## src/rtl/img_pkg.sv

```systemverilog
// Shared pixel and window types for the image pipeline.
// Used by window_generator and image_processor.
package img_pkg;

    localparam int PIX_W = 8;

    typedef logic [PIX_W-1:0] pixel_t;
    typedef pixel_t [0:2][0:2] window_t;

    typedef enum logic {
        FILL = 1'b0,
        RUN  = 1'b1
    } wg_state_t;

endpackage

```

## src/rtl/window_generator_line_buffer.sv

```systemverilog
// One image row of pixel storage, indexed by column.
// Read is combinational so the old row value is seen before the write.
module line_buffer
    import img_pkg::*;
#(
    parameter  int DEPTH = 8,
    localparam int AW    = (DEPTH > 1) ? $clog2(DEPTH) : 1
) (
    input  logic          clk,
    input  logic          en,
    input  logic [AW-1:0] addr,
    input  pixel_t        wdata,
    output pixel_t        rdata
);

    pixel_t mem [DEPTH];

    always_ff @(posedge clk) begin
        if (en) begin
            mem[addr] <= wdata;
        end
    end

    assign rdata = mem[addr];

endmodule

```

## src/rtl/window_generator.sv

```systemverilog
// Turns a raster pixel stream into 3x3 windows with valid/ready flow control.
// Windows are emitted only where the full 3x3 neighbourhood lies inside the frame.
module window_generator
    import img_pkg::*;
#(
    parameter int IMG_W = 8,
    parameter int IMG_H = 8
) (
    input  logic    clk,
    input  logic    rst_n,
    input  pixel_t  pix_data,
    input  logic    pix_valid,
    output logic    pix_ready,
    output window_t win_data,
    output logic    win_valid,
    input  logic    win_ready,
    output logic    frame_done
);

    localparam int CW = $clog2(IMG_W);
    localparam int RW = $clog2(IMG_H);

    logic [CW-1:0] col;
    logic [RW-1:0] row;
    wg_state_t     state;
    wg_state_t     state_nxt;
    logic          xfer;
    logic          col_last;
    logic          row_last;
    logic          emit;
    pixel_t        lb1_q;
    pixel_t        lb2_q;
    window_t       win_q;

    assign pix_ready = !win_valid || win_ready;
    assign xfer      = pix_valid && pix_ready;
    assign col_last  = (col == CW'(IMG_W - 1));
    assign row_last  = (row == RW'(IMG_H - 1));

    always_comb begin
        state_nxt = state;
        emit      = 1'b0;
        unique case (state)
            FILL: begin
                if (xfer && col_last && row == RW'(1)) begin
                    state_nxt = RUN;
                end
            end
            RUN: begin
                emit = xfer && (col >= CW'(2));
                if (xfer && col_last && row_last) begin
                    state_nxt = FILL;
                end
            end
            default: state_nxt = FILL;
        endcase
    end

    always_ff @(posedge clk or negedge rst_n) begin
        if (!rst_n) begin
            state <= FILL;
        end else begin
            state <= state_nxt;
        end
    end

    always_ff @(posedge clk or negedge rst_n) begin
        if (!rst_n) begin
            col <= '0;
            row <= '0;
        end else if (xfer) begin
            if (col_last) begin
                col <= '0;
                row <= row_last ? '0 : row + RW'(1);
            end else begin
                col <= col + CW'(1);
            end
        end
    end

    // A new window can replace the one leaving in the same cycle.
    always_ff @(posedge clk or negedge rst_n) begin
        if (!rst_n) begin
            win_valid  <= 1'b0;
            frame_done <= 1'b0;
        end else begin
            frame_done <= xfer && col_last && row_last;
            if (xfer) begin
                win_valid <= emit;
            end else if (win_ready) begin
                win_valid <= 1'b0;
            end
        end
    end

    line_buffer #(.DEPTH(IMG_W)) u_lb1 (
        .clk   (clk),
        .en    (xfer),
        .addr  (col),
        .wdata (pix_data),
        .rdata (lb1_q)
    );

    line_buffer #(.DEPTH(IMG_W)) u_lb2 (
        .clk   (clk),
        .en    (xfer),
        .addr  (col),
        .wdata (lb1_q),
        .rdata (lb2_q)
    );

    always_ff @(posedge clk) begin
        if (xfer) begin
            for (int i = 0; i < 3; i++) begin
                win_q[i][0] <= win_q[i][1];
                win_q[i][1] <= win_q[i][2];
            end
            win_q[0][2] <= lb2_q;
            win_q[1][2] <= lb1_q;
            win_q[2][2] <= pix_data;
        end
    end

    assign win_data = win_q;

endmodule

```

## config.mk

```make
export PLATFORM = asap7
export DESIGN_NAME = window_generator
export DESIGN_NICKNAME = d
export VERILOG_FILES = /design/src/rtl/img_pkg.sv /design/src/rtl/window_generator_line_buffer.sv /design/src/rtl/window_generator.sv
export SDC_FILE = /design/constraint.sdc
export NUM_CORES = 1
export LEC_CHECK = 0
export BUFFER_PORTS_ARGS = -buffer_cell BUFx2_ASAP7_75t_R
export CAP_MARGIN = 20
export CORE_MARGIN = 1.5
export CORE_UTILIZATION = 47
export CORNER = WC
export CTS_BUF_LIST = BUFx8_ASAP7_75t_R
export CTS_CLUSTER_SIZE = 40
export DETAILED_ROUTE_END_ITERATION = 8
export GPL_ROUTABILITY_DRIVEN = 0
export GPL_TIMING_DRIVEN = 1
export MAX_ROUTING_LAYER = M5
export PLACE_DENSITY = 0.73
export SLEW_MARGIN = 10
export SYNTH_ARGS = -nofsm -noshare
export SYNTH_HDL_FRONTEND = slang
export SYNTH_HIERARCHICAL = 1
export SYNTH_MINIMUM_KEEP_SIZE = 0
export SYNTH_SLANG_ARGS = --single-unit
```

## constraint.sdc

```tcl
# times in ps, capacitances in fF
create_clock -name clk -period 1300 [get_ports clk]
set_input_delay 130 -clock clk [delete_from_list [all_inputs] [get_ports clk]]
set_output_delay 130 -clock clk [all_outputs]
set_load 1 [all_outputs]
```

## asap7_excerpts/config.mk

```make
# Excerpt of asap7/config.mk
# A value set with ?= is a default, which the design's own settings replace.
export DONT_USE_CELLS          = *x1p*_ASAP7* *xp*_ASAP7*
export DONT_USE_CELLS          += SDF* ICG*
export MIN_ROUTING_LAYER       ?= M2
export MIN_CLK_ROUTING_LAYER   ?= M4
export MAX_ROUTING_LAYER       ?= M7
```

## asap7_excerpts/tech.lef

```lef
# Excerpt of asap7/lef/asap7_tech_1x_201209.lef
LAYER M2
  TYPE ROUTING ;
  DIRECTION HORIZONTAL ;
  WIDTH 0.018 ;
  PITCH 0.045 0.036 ;
END M2
LAYER M3
  TYPE ROUTING ;
  DIRECTION VERTICAL ;
  PITCH 0.036 ;
  WIDTH 0.018 ;
END M3
LAYER M4
  TYPE ROUTING ;
  DIRECTION HORIZONTAL ;
  PITCH 0.048 ;
  WIDTH 0.024 ;
END M4
LAYER M5
  TYPE ROUTING ;
  DIRECTION VERTICAL ;
  PITCH 0.048 ;
  WIDTH 0.024 ;
END M5
LAYER M6
  TYPE ROUTING ;
  DIRECTION HORIZONTAL ;
  PITCH 0.064 ;
  WIDTH 0.032 ;
END M6
LAYER M7
  TYPE ROUTING ;
  DIRECTION VERTICAL ;
  PITCH 0.064 ;
  WIDTH 0.032 ;
  TYPE ROUTING ;
  DIRECTION VERTICAL ;
END M7
# Excerpt of asap7/lef/asap7sc7p5t_28_R_1x_220121a.lef
SITE asap7sc7p5t
  CLASS CORE ;
  SIZE 0.054 BY 0.270 ;
END asap7sc7p5t
```

## asap7_excerpts/setRC.tcl

```tcl
# Excerpt of asap7/setRC.tcl
# Resistance in kohm and capacitance in fF, per um of wire. Final timing uses extracted values instead.
set_layer_rc -layer M2 -resistance 4.62311E-02 -capacitance 1.84542E-01
set_layer_rc -layer M3 -resistance 3.63251E-02 -capacitance 1.53955E-01
set_layer_rc -layer M4 -resistance 2.03083E-02 -capacitance 1.89434E-01
set_layer_rc -layer M5 -resistance 1.93005E-02 -capacitance 1.71593E-01
set_layer_rc -layer M6 -resistance 1.18619E-02 -capacitance 1.76146E-01
set_layer_rc -layer M7 -resistance 1.25311E-02 -capacitance 1.47030E-01
set_wire_rc -signal -resistance 3.23151E-02 -capacitance 1.73323E-01
set_wire_rc -clock -resistance 5.13971E-02 -capacitance 1.44549E-01
```

## asap7_excerpts/cells.lib

```liberty
/* Excerpt of the cell library that the flow read, with its values unchanged. Cells: for some kinds
   of gate, the type with the most total area after synthesis of the first run. It also covers part
   of the worst setup path after layout of the first run. Some of that path's arcs have their delay
   table, with only the index points near the path's slews and loads. All files have the units and
   conditions of the first. Other cells, attributes and tables are omitted. */
/* asap7/lib/NLDM/asap7sc7p5t_AO_RVT_SS_nldm_211120.lib.gz */
library (asap7sc7p5t_AO_RVT_SS_nldm_211120) {
  delay_model : table_lookup;
  capacitive_load_unit (1,ff);
  leakage_power_unit : "1pW";
  time_unit : "1ps";
  voltage_unit : "1V";
  input_threshold_pct_fall : 50;
  input_threshold_pct_rise : 50;
  nom_temperature : 100;
  nom_voltage : 0.63;
  output_threshold_pct_fall : 50;
  output_threshold_pct_rise : 50;
  slew_lower_threshold_pct_fall : 10;
  slew_lower_threshold_pct_rise : 10;
  slew_upper_threshold_pct_fall : 90;
  slew_upper_threshold_pct_rise : 90;
  operating_conditions (PVT_0P63V_100C) {
    process : 1;
    temperature : 100;
    voltage : 0.63;
  }
  cell (AO21x1_ASAP7_75t_R) {
    area : 0.08748;
    leakage_power () {
      value : 1595.57;
    }
    pin (Y) {
      direction : output;
      function : "(A1 * A2) + (B)";
    }
    pin (A1) {
      direction : input;
      capacitance : 0.514506;
      rise_capacitance : 0.514506;
      fall_capacitance : 0.50706;
    }
    pin (A2) {
      direction : input;
      capacitance : 0.528252;
      rise_capacitance : 0.528014;
      fall_capacitance : 0.528252;
    }
    pin (B) {
      direction : input;
      capacitance : 0.529141;
      rise_capacitance : 0.525341;
      fall_capacitance : 0.529141;
    }
  }
}
/* asap7/lib/NLDM/asap7sc7p5t_INVBUF_RVT_SS_nldm_220122.lib.gz */
library (asap7sc7p5t_INVBUF_RVT_SS_nldm_211120) {
  lu_table_template (delay_template_7x7_x1) {
    variable_1 : input_net_transition;
    variable_2 : total_output_net_capacitance;
  }
  cell (BUFx2_ASAP7_75t_R) {
    area : 0.0729;
    pin (Y) {
      direction : output;
      function : "A";
      timing () {
        related_pin : "A";
        timing_sense : positive_unate;
        timing_type : combinational;
        cell_rise (delay_template_7x7_x1) {
          index_1 ("80, 160, 320");
          index_2 ("5.76, 11.52, 23.04");
          values ( \
            "62.1418, 80.8792, 117.768", \
            "76.5867, 95.437, 132.318", \
            "96.8407, 115.442, 152.355" \
          );
        }
      }
    }
    pin (A) {
      direction : input;
      capacitance : 0.5065;
      rise_capacitance : 0.5065;
      fall_capacitance : 0.506375;
    }
  }
  cell (INVx4_ASAP7_75t_R) {
    area : 0.08748;
    pin (Y) {
      direction : output;
      function : "!A";
      timing () {
        related_pin : "A";
        timing_sense : negative_unate;
        timing_type : combinational;
        cell_rise (delay_template_7x7_x1) {
          index_1 ("80, 160, 320");
          index_2 ("23.04, 46.08, 92.16");
          values ( \
            "70.1159, 106.984, 180.638", \
            "95.5096, 137.691, 211.106", \
            "128.598, 187.184, 272.361" \
          );
        }
      }
    }
    pin (A) {
      direction : input;
      capacitance : 2.17094;
      rise_capacitance : 2.17094;
      fall_capacitance : 2.16903;
    }
  }
}
/* asap7/lib/NLDM/asap7sc7p5t_OA_RVT_SS_nldm_211120.lib.gz */
library (asap7sc7p5t_OA_RVT_SS_nldm_211120) {
  lu_table_template (delay_template_7x7_x1) {
    variable_1 : input_net_transition;
    variable_2 : total_output_net_capacitance;
  }
  cell (OAI21x1_ASAP7_75t_R) {
    area : 0.11664;
    pin (Y) {
      direction : output;
      function : "(!A1 * !A2) + (!B)";
      timing () {
        related_pin : "A1";
        timing_sense : negative_unate;
        timing_type : combinational;
        cell_fall (delay_template_7x7_x1) {
          index_1 ("40, 80, 160");
          index_2 ("0.72, 1.44, 2.88");
          values ( \
            "17.9391, 22.0894, 29.4123", \
            "23.0167, 28.4098, 37.3755", \
            "29.6326, 37.0388, 48.958" \
          );
        }
      }
    }
    pin (A1) {
      direction : input;
      capacitance : 1.02824;
      rise_capacitance : 1.02824;
      fall_capacitance : 1.01848;
    }
    pin (A2) {
      direction : input;
      capacitance : 0.874367;
      rise_capacitance : 0.874367;
      fall_capacitance : 0.872499;
    }
    pin (B) {
      direction : input;
      capacitance : 1.16756;
      rise_capacitance : 1.16664;
      fall_capacitance : 1.16756;
    }
  }
}
/* asap7/lib/NLDM/asap7sc7p5t_SEQ_RVT_SS_nldm_220123.lib */
library (asap7sc7p5t_SEQ_RVT_SS_nldm_220123) {
  lu_table_template (delay_template_7x7) {
    variable_1 : input_net_transition;
    variable_2 : total_output_net_capacitance;
  }
  cell (DFFASRHQNx1_ASAP7_75t_R) {
    area : 0.37908;
    pin (QN) {
      direction : output;
      function : "IQN";
      timing () {
        related_pin : "CLK";
        timing_sense : non_unate;
        timing_type : rising_edge;
        cell_rise (delay_template_7x7) {
          index_1 ("20, 40");
          index_2 ("0.72, 1.44, 2.88");
          values ( \
            "80.9714, 89.1247, 102.605", \
            "87.9139, 96.0466, 109.524" \
          );
        }
      }
    }
    pin (CLK) {
      direction : input;
      capacitance : 0.433982;
      rise_capacitance : 0.433982;
      fall_capacitance : 0.433396;
    }
    pin (D) {
      direction : input;
      capacitance : 0.527811;
      rise_capacitance : 0.527811;
      fall_capacitance : 0.521693;
    }
    pin (RESETN) {
      direction : input;
      capacitance : 0.704025;
      rise_capacitance : 0.704025;
      fall_capacitance : 0.701066;
    }
    pin (SETN) {
      direction : input;
      capacitance : 1.02641;
      rise_capacitance : 1.02641;
      fall_capacitance : 1.0259;
    }
    ff (IQN,IQNN) {
      clear : "!SETN";
      clocked_on : "CLK";
      next_state : "!D";
      preset : "!RESETN";
    }
  }
  cell (DFFHQNx1_ASAP7_75t_R) {
    area : 0.2916;
    leakage_power () {
      value : 3148.24;
    }
    pin (QN) {
      direction : output;
      function : "IQN";
    }
    pin (CLK) {
      direction : input;
      capacitance : 0.446638;
      rise_capacitance : 0.446567;
      fall_capacitance : 0.446638;
    }
    pin (D) {
      direction : input;
      capacitance : 0.524726;
      rise_capacitance : 0.524726;
      fall_capacitance : 0.518657;
    }
    ff (IQN,IQNN) {
      clocked_on : "CLK";
      next_state : "!D";
    }
  }
}
/* asap7/lib/NLDM/asap7sc7p5t_SIMPLE_RVT_SS_nldm_211120.lib.gz */
library (asap7sc7p5t_SIMPLE_RVT_SS_nldm_211120) {
  lu_table_template (delay_template_7x7_x1) {
    variable_1 : input_net_transition;
    variable_2 : total_output_net_capacitance;
  }
  cell (NAND2x1_ASAP7_75t_R) {
    area : 0.08748;
    leakage_power () {
      value : 1019.9;
    }
    pin (Y) {
      direction : output;
      function : "(!A) + (!B)";
      timing () {
        related_pin : "B";
        timing_sense : negative_unate;
        timing_type : combinational;
        cell_rise (delay_template_7x7_x1) {
          index_1 ("80, 160, 320");
          index_2 ("0.72, 1.44");
          values ( \
            "30.7731, 39.3122", \
            "41.2719, 53.0757", \
            "56.4957, 71.9807" \
          );
        }
      }
    }
    pin (A) {
      direction : input;
      capacitance : 0.924899;
      rise_capacitance : 0.924899;
      fall_capacitance : 0.89242;
    }
    pin (B) {
      direction : input;
      capacitance : 0.924444;
      rise_capacitance : 0.924352;
      fall_capacitance : 0.924444;
    }
  }
}
```

=== Use of the excerpt's cells after synthesis of the first run ===
{| class="wikitable"
|+ Cells by type
! cell !! count !! total area (µm²)
|-
| DFFHQNx1 || 200 || 58.320
|-
| NAND2x1 || 145 || 12.685
|-
| AO21x1 || 122 || 10.673
|-
| DFFASRHQNx1 || 9 || 3.412
|-
| BUFx2 || 22 || 1.604
|-
| OAI21x1 || 3 || 0.350
|-
| types not in the excerpt (20) || 515 || 44.469
|-
| all cells || 1016 || 131.512
|}

=== Slew, load and delay along the final worst setup path of the first run ===
Extracted parasitics: loads include the wires, and delays are computed at the effective capacitance, not at the whole load.

* Path kind: flip-flop to flip-flop
* Launch clock arrival: 116.0 ps

{| class="wikitable"
|+ Arcs
! cell !! timing arc !! transitions !! input wire delay (ps) !! input slew (ps) !! fanout !! output load (fF) !! cell delay (ps)
|-
| DFFASRHQNx1 || CLK to QN || rise to rise || 0.0 || 22.5 || 3 || 2.22 || 97.2
|-
| OAI21x1 || A1 to Y || rise to fall || 0.2 || 53.4 || 1 || 0.59 || 18.8
|-
| BUFx2 || A to Y || fall to fall || 0.0 || 18.5 || 30 || 23.46 || 85.6
|-
| INVx4 || A to Y || fall to rise || 1.3 || 133.7 || 63 || 51.26 || 122.4
|-
| BUFx2 || A to Y || rise to rise || 28.5 || 234.7 || 31 || 22.17 || 134.1
|-
| INVx1 || A to Y || rise to fall || 6.5 || 178.0 || 3 || 1.72 || 48.9
|-
| OR4x1 || D to Y || fall to fall || 0.1 || 55.9 || 16 || 14.81 || 139.7
|-
| NAND2x1 || B to Y || fall to rise || 8.3 || 175.8 || 1 || 0.66 || 41.7
|-
| OA21x2 || B to Y || rise to rise || 0.1 || 48.5 || 1 || 0.59 || 38.5
|}

* Arrival time: 888.0 ps
* Data required time: 1392.1 ps
* Slack: 504.2 ps

==> results of run 1 <==
==> worst reg2reg max path: cells and delay by family, from the launching register on <==
family | cells | stage delay (ps)
flops | 1 | 97
simple gates | 2 | 190
buf+inv | 4 | 427
compound gates | 2 | 58
==> metrics by stage <==
stage	hold slack, ps	util [%]	worst slack [ps]
floorplan	94.6	-	791
global placement	95.7	49.0	466
detailed placement	96.6	49.0	457
CTS	8.98	51.0	518
global route	6.73	51.0	479
finish	11.0	51.0	504
==> Yosys cell counts, types with 6 or more instances <==
cell type / count
OR4x1: 23
AND2x2: 32
AND3x1: 6
BUFx3: 15
BUFx6f: 21
DFFHQNx1: 200
NAND2x1: 145
AO21x1: 122
INVx1: 150
OA21x2: 80
AND4x1: 20
BUFx2: 22
NOR2x1: 83
DFFASRHQNx1: 9
OA211x2: 65
==> registers in the layout, summed over array words and instances (netlist names) <==
register	flops
u_lb2/mem	64
col	3
frame_done	1
win_valid	1
row	3
u_lb1/mem	64
state	1
win_data	72
==> cell type report <==
type	count	area [µm²]	share of cell area (%)
clock buffer	28	4.90	3.49
clock inverter	14	0.700	0.499
inverter	152	6.75	4.81
multi-input combinational	588	55.6	39.6
sequential	209	61.7	44.0
tap	122	3.56	2.54
tie	9	0.394	0.281
timing repair buffer	91	6.69	4.77
==> worst paths after layout <==
path	startpoint	endpoint	slack, ps	cells after the start
min	rst_n	row[1]$_DFFE_PN0P_	11	1
max	win_valid$_DFFE_PN0P_	u_lb1/mem[4][1]$_DFFE_PP_	504	8
max in group asynchronous	rst_n	row[2]$_DFFE_PN0P_	1265	1
max reg2reg	win_valid$_DFFE_PN0P_	u_lb1/mem[4][1]$_DFFE_PP_	504	8
min in group clk	pix_valid	win_valid$_DFFE_PN0P_	53	2
min reg2reg	win_data[24]$_DFFE_PP_	win_data[32]$_DFFE_PP_	92	2
==> logic make-up (layout without fill, tap and decap cells) <==
group	after synthesis	after routing	share of synthesized area [%]
AND/OR/NAND/NOR	313	313	21.3
AO/OA/AOI/OAI	271	271	20.4
buffers and inverters	218	285	10.8
flip-flops	209	209	46.9
XOR/XNOR	4	4	0.488
other	1	9	0.0333
==> where the power goes <==
| part | switching [µW] | total, µW | internal, µW |
|---|---|---|---|
| logic | 147 | 298 | 150 |
| clock network | 50.7 | 109 | 58.7 |
| registers | 43.0 | 311 | 268 |
| total | 241 | 719 | 476 |
==> metal layers <==
layer | GRT usage, % | up-vias | wire (µm)
M3 | 13.8 | 371 | 1070
M5 | 1.77 | 0 | 81
M4 | 1.45 | 76 | 182
M6 | - | 0 | 0
M1 | - | 3387 | -
M7 | - | - | 0
M2 | 18.4 | 4392 | 1070
==> results by group, run 1 <==
CTS
  • Post CTS Setup Buffer Count: 0
  • Post-CTS Resized: 0
  • H-tree depth: 1
  • Sink Count: about 210
  • Clock latency on the worst-skew pair: about 120 ps
  • CTS tree: done
  • Cts hold-fix bufs: 0
  • Clock-pin slew on the worst setup and hold paths: approximately 24 ps
  • Clock Tree Root: BUFx8
  • Max clock buf depth: 3
  • TritonCTS Buffers: 25

Global routing
  • Global route overflow: 0
  • Largest net degree at the start of global routing: 74
  • Total GRT Usage: approximately a tenth
  • Vias in the first global route: 7459
  • First-pass GRT wire length: 3750 µm

Timing
  • Unrepaired setup endpoints after global routing: false
  • Tmin final: 796 ps
  • Max-slew headroom: between 15 and 20%
  • Final setup fails: 0
  • Slew Viols, Final: 0
  • Final TNS setup: 0 ps
  • Final Cycle Share: 61.2%
  • Final Hold Viols: 0
  • Setup Skew: roughly 7.3 ps
  • Max Freq: around 1.3 GHz
  • Worst-margin pin slew: 267 ps

Flow run
  • Maximum capacitance violations: 0

Final layout
  • Antenna cells: 0
  • Area grow syn2layout: 6.67%
  • Share of layout cells above drive strength 1: 28.3%
  • Nets: about 1100
  • Design area: about 140 µm²
  • Final Non-Filler Cells: 1213
  • Most frequent cells in the layout: DFFHQNx1, INVx1, NAND2x1
  • Commonest non-fill, non-tap cell in the layout: DFFHQNx1
  • FILL cells: approximately 1400

Die
  • Initial Utilization: between 40% and 50%
  • DIE WIDTH: between 15 and 20 µm
  • # rows: 61
  • Full die area: approximately 390 µm²
  • Core ar.: 275 µm²
  • Die Ht: roughly 20 µm
  • Number of I/O pins: 87

Worst setup path
  • Startpoint types: flip-flop
  • Slowest-stage cell, CP: OR4x1
  • CP bufs+invs: 4
  • Crit path cell chain: OAI21x1, BUFx2, INVx4, BUFx2, INVx1, OR4x1, NAND2x1, OA21x2
  • Critical Path RT: between 1000 and 1500 ps
  • Crit-path most repeated cell: BUFx2
  • Critical path peak fanout: 63
  • Max stage delay on crit path: roughly 140 ps
  • Type of the worst setup path: reg2reg
  • Delay-heaviest family, CP: buffers and inverters
  • Crit. End Element: flip-flop
  • Critical path arrival: roughly 890 ps

Logic synthesis
  • Register area share after synthesis: a little under half
  • Syn Area/Cell: 0.129 µm²
  • Register bit total from synthesis: approximately 210
  • Synthesized instance count: 1016
  • Top cells by area, synth: DFFHQNx1, NAND2x1, AO21x1, OA21x2, OA211x2
  • Synth top area share: between 40% and 50%
  • Area leader, netlist: DFFHQNx1
  • Most used flip-flop cell after synthesis: DFFHQNx1
  • Synthesized area: approximately 130 µm²
  • Yosys warns: 34
  • Count of different cell masters after synthesis: 26
  • Post-synth ARST share: under 10%

Outcome
  • Outcome: finished, final reports clean

Detailed routing
  • Post-route DRC: 0
  • Vias: ~8000
  • Drt pass-1 iters: 4
  • Post-route ant nets: 0
  • Drt via density: 6.78
  • Starting DRC count in detailed routing: ~230
  • Final WL: roughly 2400 µm
  • Routed len/inst: 1.98 µm

Placed design
  • Detailed placer's ending HPWL: ~1600 µm
  • Port bufs: 86
  • Placed instance count: 1171
  • DP Area: between 100 and 150 µm²

Power and ir drop
  • Max rail drop VDD: 0.00215 V
  • Final total power: just over 700 µW
  • P_leak: between 1 and 1.5 µW
  • Power density cells: roughly 5100 mW/mm²

Worst hold path
  • HP Class: in2async
Power figures use the tool's default switching activity.
==> inputs of run 2 (changes only) <==
clock period = 790 ps   (was 1300 ps; I/O delays follow)
==> run 2 against run 1 <==
  * Sequential cell count is the same
  * Fmax grew 22%
  * Global-route usage grew 0.14 points
  * Clock-buffer cell count grew 1
  * Hold slack lost 3.1 ps
  * Power grew 64%
  * Critical path type unchanged
==> results by group, run 2 (synthesized netlist as in run 1, its figures left out) <==
Outcome
  • Outcome: finished, final reports clean (unchanged)

CTS
  • Max clock buf depth: 3 (unchanged)
  • Clock-pin slew on the worst setup and hold paths: 22 ps (was 24 ps)
  • H-tree depth: 1 (unchanged)
  • TritonCTS Buffers: 25 (unchanged)
  • Sink Count: 209 (unchanged)
  • Clock Tree Root: BUFx8 (unchanged)
  • CTS tree: done (unchanged)
  • Clock latency on the worst-skew pair: 114 ps (was 116 ps)
  • Post CTS Setup Buffer Count: 0 (unchanged)

Worst hold path
  • HP Class: in2reg (was in2async)

Flow run
  • Maximum capacitance violations: 0 (unchanged)

Detailed routing
  • Post-route ant nets: 0 (unchanged)
  • Final WL: 2430 µm (was 2410 µm)
  • Vias: 8296 (was 8226)
  • Routed length on M2: 1050 µm (was 1070 µm)
  • M4 WL post-DR: 189 µm (was 182 µm)
  • M3 WL post-DR: 1120 µm (was 1070 µm)
  • Drt pass-1 iters: 4 (unchanged)
  • Drt via density: 6.83 (was 6.78)
  • Routed len/inst: 2.00 µm (was 1.98 µm)
  • Post-route DRC: 0 (unchanged)
  • Starting DRC count in detailed routing: 207 (was 225)

Worst setup path
  • Crit. End Element: flip-flop (unchanged)
  • Crit path cell chain: INVx3, BUFx3, NAND2x1, OA211x2, OR4x1, AND2x2, AO21x1 (was OAI21x1, BUFx2, INVx4, BUFx2, INVx1, OR4x1, NAND2x1, OA21x2)
  • Max stage delay on crit path: 133 ps (was 140 ps)
  • Critical path arrival: 759 ps (was 888 ps)
  • Startpoint types: flip-flop (unchanged)
  • Worst reg-to-reg setup slack: 136 ps (was 504 ps)
  • Critical Path RT: 895 ps (was 1392 ps)
  • Critical path peak fanout: 54 (was 63)
  • Delay-heaviest family, CP: buffers and inverters (unchanged)
  • Type of the worst setup path: reg2reg (unchanged)
  • Slowest-stage cell, CP: BUFx3 (was OR4x1)
  • CP bufs+invs: 2 (was 4)

Final layout
  • Antenna cells: 0 (unchanged)
  • Nets: 1091 (was 1088)
  • Fin util: 51.2% (was 51.0%)
  • Commonest non-fill, non-tap cell in the layout: DFFHQNx1 (unchanged)
  • Area grow syn2layout: 6.94% (was 6.67%)
  • Most frequent cells in the layout: DFFHQNx1, INVx1, NAND2x1 (unchanged)
  • Share of layout cells above drive strength 1: 28.5% (was 28.3%)
  • Max FFs per register: 72 (unchanged)

Timing
  • Slew Viols, Final: 0 (unchanged)
  • Final Hold Viols: 0 (unchanged)
  • Final Cycle Share: 82.8% (was 61.2%)
  • Final TNS setup: 0 ps (unchanged)
  • Setup Skew: 6.84 ps (was 7.30 ps)
  • Tmin final: 654 ps (was 796 ps)
  • Max-slew headroom: 19.4% (was 16.4%)
  • Worst-margin pin slew: 258 ps (was 267 ps)
  • Max Freq: 1.53 GHz (was 1.26 GHz)
  • Final setup fails: 0 (unchanged)
  • Unrepaired setup endpoints after global routing: false (unchanged)

Die
  • Core ar.: 275 µm² (unchanged)
  • # rows: 61 (unchanged)
  • DIE WIDTH: 19.7 µm (unchanged)
  • Initial Utilization: 47.9% (unchanged)
  • Die Ht: 19.7 µm (unchanged)
  • Number of I/O pins: 87 (unchanged)
  • Full die area: 389 µm² (unchanged)

Global routing
  • First-pass GRT wire length: 3800 µm (was 3750 µm)
  • Total GRT Usage: 9.58% (was 9.44%)
  • Vias in the first global route: 7323 (was 7459)
  • Global route overflow: 0 (unchanged)
  • Largest net degree at the start of global routing: 92 (was 74)

Power and ir drop
  • Max rail drop VDD: 0.00371 V (was 0.00215 V)
  • Power density cells: 8390 mW/mm² (was 5120 mW/mm²)
  • P_leak: 1.51 µW (was 1.50 µW)

Placed design
  • Port bufs: 86 (unchanged)
  • Detailed placer's ending HPWL: 1600 µm (was 1610 µm)
## run 2: cell count changes in the layout (fill, tap and decap cells not counted), sizes merged
cell / previous run / this run
INV: 166 / 164
BUF: 119 / 123
## run 2: worst reg2reg max path: cells and delay by family, from the launching register on
kind / cells / stage delay [ps]
buffers and inverters: 2 / 224
flip-flops: 1 / 124
AO/OA/AOI/OAI: 2 / 99
AND/OR/NAND/NOR: 3 / 200
## run 2: repair_timing
| action | in CTS | in global routing |
|---|---|---|
| hold endpoints to repair | 9 | 1 |
| hold buffers | 2 | 1 |
| resized for setup | 0 | 0 |
## run 2: cell type report
| cell class | count | area (µm²) |
|---|---|---|
| tap | 122 | 3.56 |
| sequential | 209 | 61.7 |
| clock inverter | 12 | 0.539 |
| inverter | 152 | 6.75 |
| fill | 1389 | 134 |
| clock buffer | 29 | 5.07 |
| timing repair buffer | 94 | 7.03 |
| tie | 9 | 0.394 |
| multi-input combinational | 588 | 55.6 |
## run 2: metrics by stage
| step | hold slack, ps | setup WS (ps) | total power, µW | std cells | cell area, µm² |
|---|---|---|---|---|---|
| detailed placement | 84.6 | 158 | 1000 | 1171 | 135 |
| global placement | 84.4 | 166 | 1000 | 1171 | 135 |
| finish | 7.95 | 136 | 1180 | 1215 | 141 |
| floorplan | 50.8 | 288 | 941 | 1024 | 132 |
| CTS | 1.52 | 151 | 1180 | 1214 | 141 |
| global route | 5.09 | 123 | 1220 | 1215 | 141 |
## run 2: power breakdown
part,internal (µW),switching (µW),leakage [µW]
logic,248,238,0.761
registers,441,71.0,0.644
clock network,99.1,81.3,0.100
total,787,390,1.51
## run 2: metal layers
metal | vias to the layer above | global-route usage [%] | part of all wire [%]
M1 | 3392 | - | -
M2 | 4440 | 18.2 | 43
M3 | 397 | 14.6 | 46
M4 | 67 | 1.55 | 7.8
M5 | 0 | 1.42 | 2.6
M6 | 0 | - | 0
M7 | - | - | 0
## run 2: path summary, 6_finish.rpt
check | start | endpoint | cells after the start
setup / recovery | col[0]$_DFFE_PN0P_ | win_data[27]$_DFFE_PP_ | 7
hold / removal | win_ready | win_valid$_DFFE_PN0P_ | 3
setup reg to reg | col[0]$_DFFE_PN0P_ | win_data[27]$_DFFE_PP_ | 7
hold reg to reg | win_data[61]$_DFFE_PP_ | win_data[69]$_DFFE_PP_ | 2
max in group asynchronous | rst_n | frame_done$_DFF_PN0_ | 3
min in group asynchronous | rst_n | win_valid$_DFFE_PN0P_ | 3
==> inputs of run 3 (changes only) <==
PLACE_DENSITY = 0.76   (was 0.73)
clock period = 570 ps   (was 790 ps; I/O delays follow)
==> run 3 against run 2 <==
  * Sequential power is 39% higher
  * Non-clock buffer count is 33 higher
  * Clock skew is 2.4 ps higher
  * Critical endpoint is now win_data[30]$_DFFE_PP_
  * Combinational power is 41% higher
  * Critical path type unchanged
  * Largest power group unchanged
  * Setup slack worse by 96 ps
  * First-iteration DRC count is 13% lower
==> results by group, run 3 (synthesized netlist as in run 1, its figures left out) <==
Detailed routing
  • Routed len/inst: 1.91 µm (was 2.00 µm)
  • Post-route ant nets: 0 (unchanged)
  • Vias: 8375 (was 8296)
  • Starting DRC count in detailed routing: 181 (was 207)
  • Post-route DRC: 0 (unchanged)
  • Drt pass-1 iters: 4 (unchanged)
  • Drt via density: 6.69 (was 6.83)
  • Final WL: 2390 µm (was 2430 µm)

Placed design
  • Detailed placer's ending HPWL: 1650 µm (was 1600 µm)
  • DP Area: 137 µm² (was 135 µm²)
  • Port bufs: 86 (unchanged)

Worst hold path
  • Hold Path Depth: 4 (was 3)
  • WHS Endpoint: win_valid$_DFFE_PN0P_ (unchanged)
  • HP Class: in2reg (unchanged)
  • Min-delay src: win_ready (unchanged)

Timing
  • Final setup fails: 0 (unchanged)
  • Max-slew headroom: 21.0% (was 19.4%)
  • Final Cycle Share: 92.9% (was 82.8%)
  • Final Hold Viols: 0 (unchanged)
  • Tmin final: 530 ps (was 654 ps)
  • Final TNS setup: 0 ps (unchanged)
  • Final hold slack: 4.98 ps (was 7.95 ps)
  • Unrepaired setup endpoints after global routing: false (unchanged)
  • Slew Viols, Final: 0 (unchanged)
  • Setup Skew: 9.22 ps (was 6.84 ps)
  • Worst-margin pin slew: 253 ps (was 258 ps)
  • Max Freq: 1.89 GHz (was 1.53 GHz)

CTS
  • Clock Tree Root: BUFx8 (unchanged)
  • TritonCTS Buffers: 25 (unchanged)
  • CTS tree: done (unchanged)
  • Max clock buf depth: 3 (unchanged)
  • Clock latency on the worst-skew pair: 118 ps (was 114 ps)
  • Sink Count: 209 (unchanged)
  • Cts hold-fix bufs: 13 (was 2)
  • Post-CTS Resized: 0 (unchanged)
  • H-tree depth: 1 (unchanged)
  • Clock-pin slew on the worst setup and hold paths: 24 ps (was 22 ps)
  • Post CTS Setup Buffer Count: 0 (unchanged)

Final layout
  • Max FFs per register: 72 (unchanged)
  • Commonest non-fill, non-tap cell in the layout: DFFHQNx1 (unchanged)
  • Area grow syn2layout: 9.46% (was 6.94%)
  • Antenna cells: 0 (unchanged)
  • Most frequent cells in the layout: DFFHQNx1, INVx1, NAND2x1 (unchanged)
  • Share of layout cells above drive strength 1: 31.0% (was 28.5%)
  • Nets: 1124 (was 1091)
  • Design area: 144 µm² (was 141 µm²)

Worst setup path
  • Worst Reg2Reg Path Length in Cells: 7 (unchanged)
  • FF-to-FF Start: col[2]$_DFFE_PN0P_ (was col[0]$_DFFE_PN0P_)
  • Crit path cell chain: INVx1, INVx1, AND2x2, OA211x2, OR4x1, AND2x2, AO21x1 (was INVx3, BUFx3, NAND2x1, OA211x2, OR4x1, AND2x2, AO21x1)
  • Delay-heaviest family, CP: simple AND/OR/NAND/NOR gates (was buffers and inverters)
  • Crit. End Element: flip-flop (unchanged)
  • Critical Path RT: 678 ps (was 895 ps)
  • Slowest-stage cell, CP: DFFASRHQNx1 (was BUFx3)
  • R2R Path End: win_data[30]$_DFFE_PP_ (was win_data[27]$_DFFE_PP_)
  • Max stage delay on crit path: 110 ps (was 133 ps)
  • Critical Path Stages: 7 (unchanged)
  • Critical path peak fanout: 9 (was 54)
  • Worst reg-to-reg setup slack: 40 ps (was 136 ps)
  • CP bufs+invs: 2 (unchanged)
  • Startpoint types: flip-flop (unchanged)
  • Type of the worst setup path: reg2reg (unchanged)
  • Critical path arrival: 638 ps (was 759 ps)

Global routing
  • Vias in the first global route: 7601 (was 7323)
  • First-pass GRT wire length: 3800 µm (about the same)
  • Total GRT Usage: 9.53% (was 9.58%)
  • Global route overflow: 0 (unchanged)
  • Largest net degree at the start of global routing: 90 (was 92)

Power and ir drop
  • P_leak: 1.58 µW (was 1.51 µW)
  • Max rail drop VDD: 0.00547 V (was 0.00371 V)
  • Power density cells: 11500 mW/mm² (was 8390 mW/mm²)

Die
  • Initial Utilization: 47.9% (unchanged)
  • Number of I/O pins: 87 (unchanged)
  • Full die area: 389 µm² (unchanged)
  • DIE WIDTH: 19.7 µm (unchanged)
  • Die Ht: 19.7 µm (unchanged)
  • Core ar.: 275 µm² (unchanged)
  • # rows: 61 (unchanged)

Flow run
  • Maximum capacitance violations: 0 (unchanged)

Outcome
  • Outcome: finished, final reports clean (unchanged)
-- run 3: cell types whose count changed in the layout (fill, tap and decap cells not counted) --
cell,before,now
INVx3,1,2
INVx1,159,157
BUFx2,90,116
INVx2,3,5
BUFx5,0,2
BUFx3,2,4
BUFx8,29,31
INVx6,0,1
BUFx6f,2,5
-- run 3: metrics by stage --
stage | util (%) | instances | power [µW] | setup WS (ps)
floorplan | - | 1024 | 1300 | 68.3
global placement | 49.8 | 1194 | 1400 | 53.0
detailed placement | 49.8 | 1194 | 1400 | 49.5
CTS | 52.4 | 1252 | 1670 | 45.4
global route | 52.4 | 1252 | 1720 | 31.6
finish | 52.4 | 1252 | 1660 | 40.4
-- run 3: metal layers --
metal / routed length [µm] / vias to the layer above / GRT usage, % / share of wire (%)
M1: - / 3462 / - / -
M2: 1070 / 4487 / 18.6 / 44
M3: 1070 / 356 / 14.0 / 45
M4: 185 / 70 / 1.51 / 7.7
M5: 71 / 0 / 1.63 / 3.0
M6: 0 / 0 / - / 0
M7: 0 / - / - / 0
-- run 3: worst register-to-register path, stage delays in order (launching register included) --
cell,delay (ps)
DFFASRHQNx1,110
INVx1,62
INVx1,44
AND2x2,53
OA211x2,63
OR4x1,98
AND2x2,59
AO21x1,34
-- run 3: cell type report --
cell class / count / area [µm²]
clock buffer: 31 / 5.42
multi-input combinational: 588 / 55.6
timing repair buffer: 127 / 9.77
clock inverter: 14 / 0.758
fill: 1347 / 131
inverter: 152 / 6.75
sequential: 209 / 61.7
tie: 9 / 0.394
tap: 122 / 3.56
-- run 3: how the worst max path moves through the flow --
stage | start | to
finish | col[2]$_DFFE_PN0P_ | win_data[30]$_DFFE_PP_
global route | col[0]$_DFFE_PN0P_ | win_data[25]$_DFFE_PP_
CTS | col[2]$_DFFE_PN0P_ | win_data[30]$_DFFE_PP_
detailed placement | col[2]$_DFFE_PN0P_ | win_data[30]$_DFFE_PP_
global placement | col[2]$_DFFE_PN0P_ | win_data[30]$_DFFE_PP_
floorplan | col[0]$_DFFE_PN0P_ | win_data[26]$_DFFE_PP_
-- run 3: where the power goes --
| group | total [µW] | internal (µW) | switching [µW] |
|---|---|---|---|
| Combinational | 685 | 351 | 333 |
| Sequential | 710 | 611 | 98.4 |
| Clock | 265 | 148 | 117 |
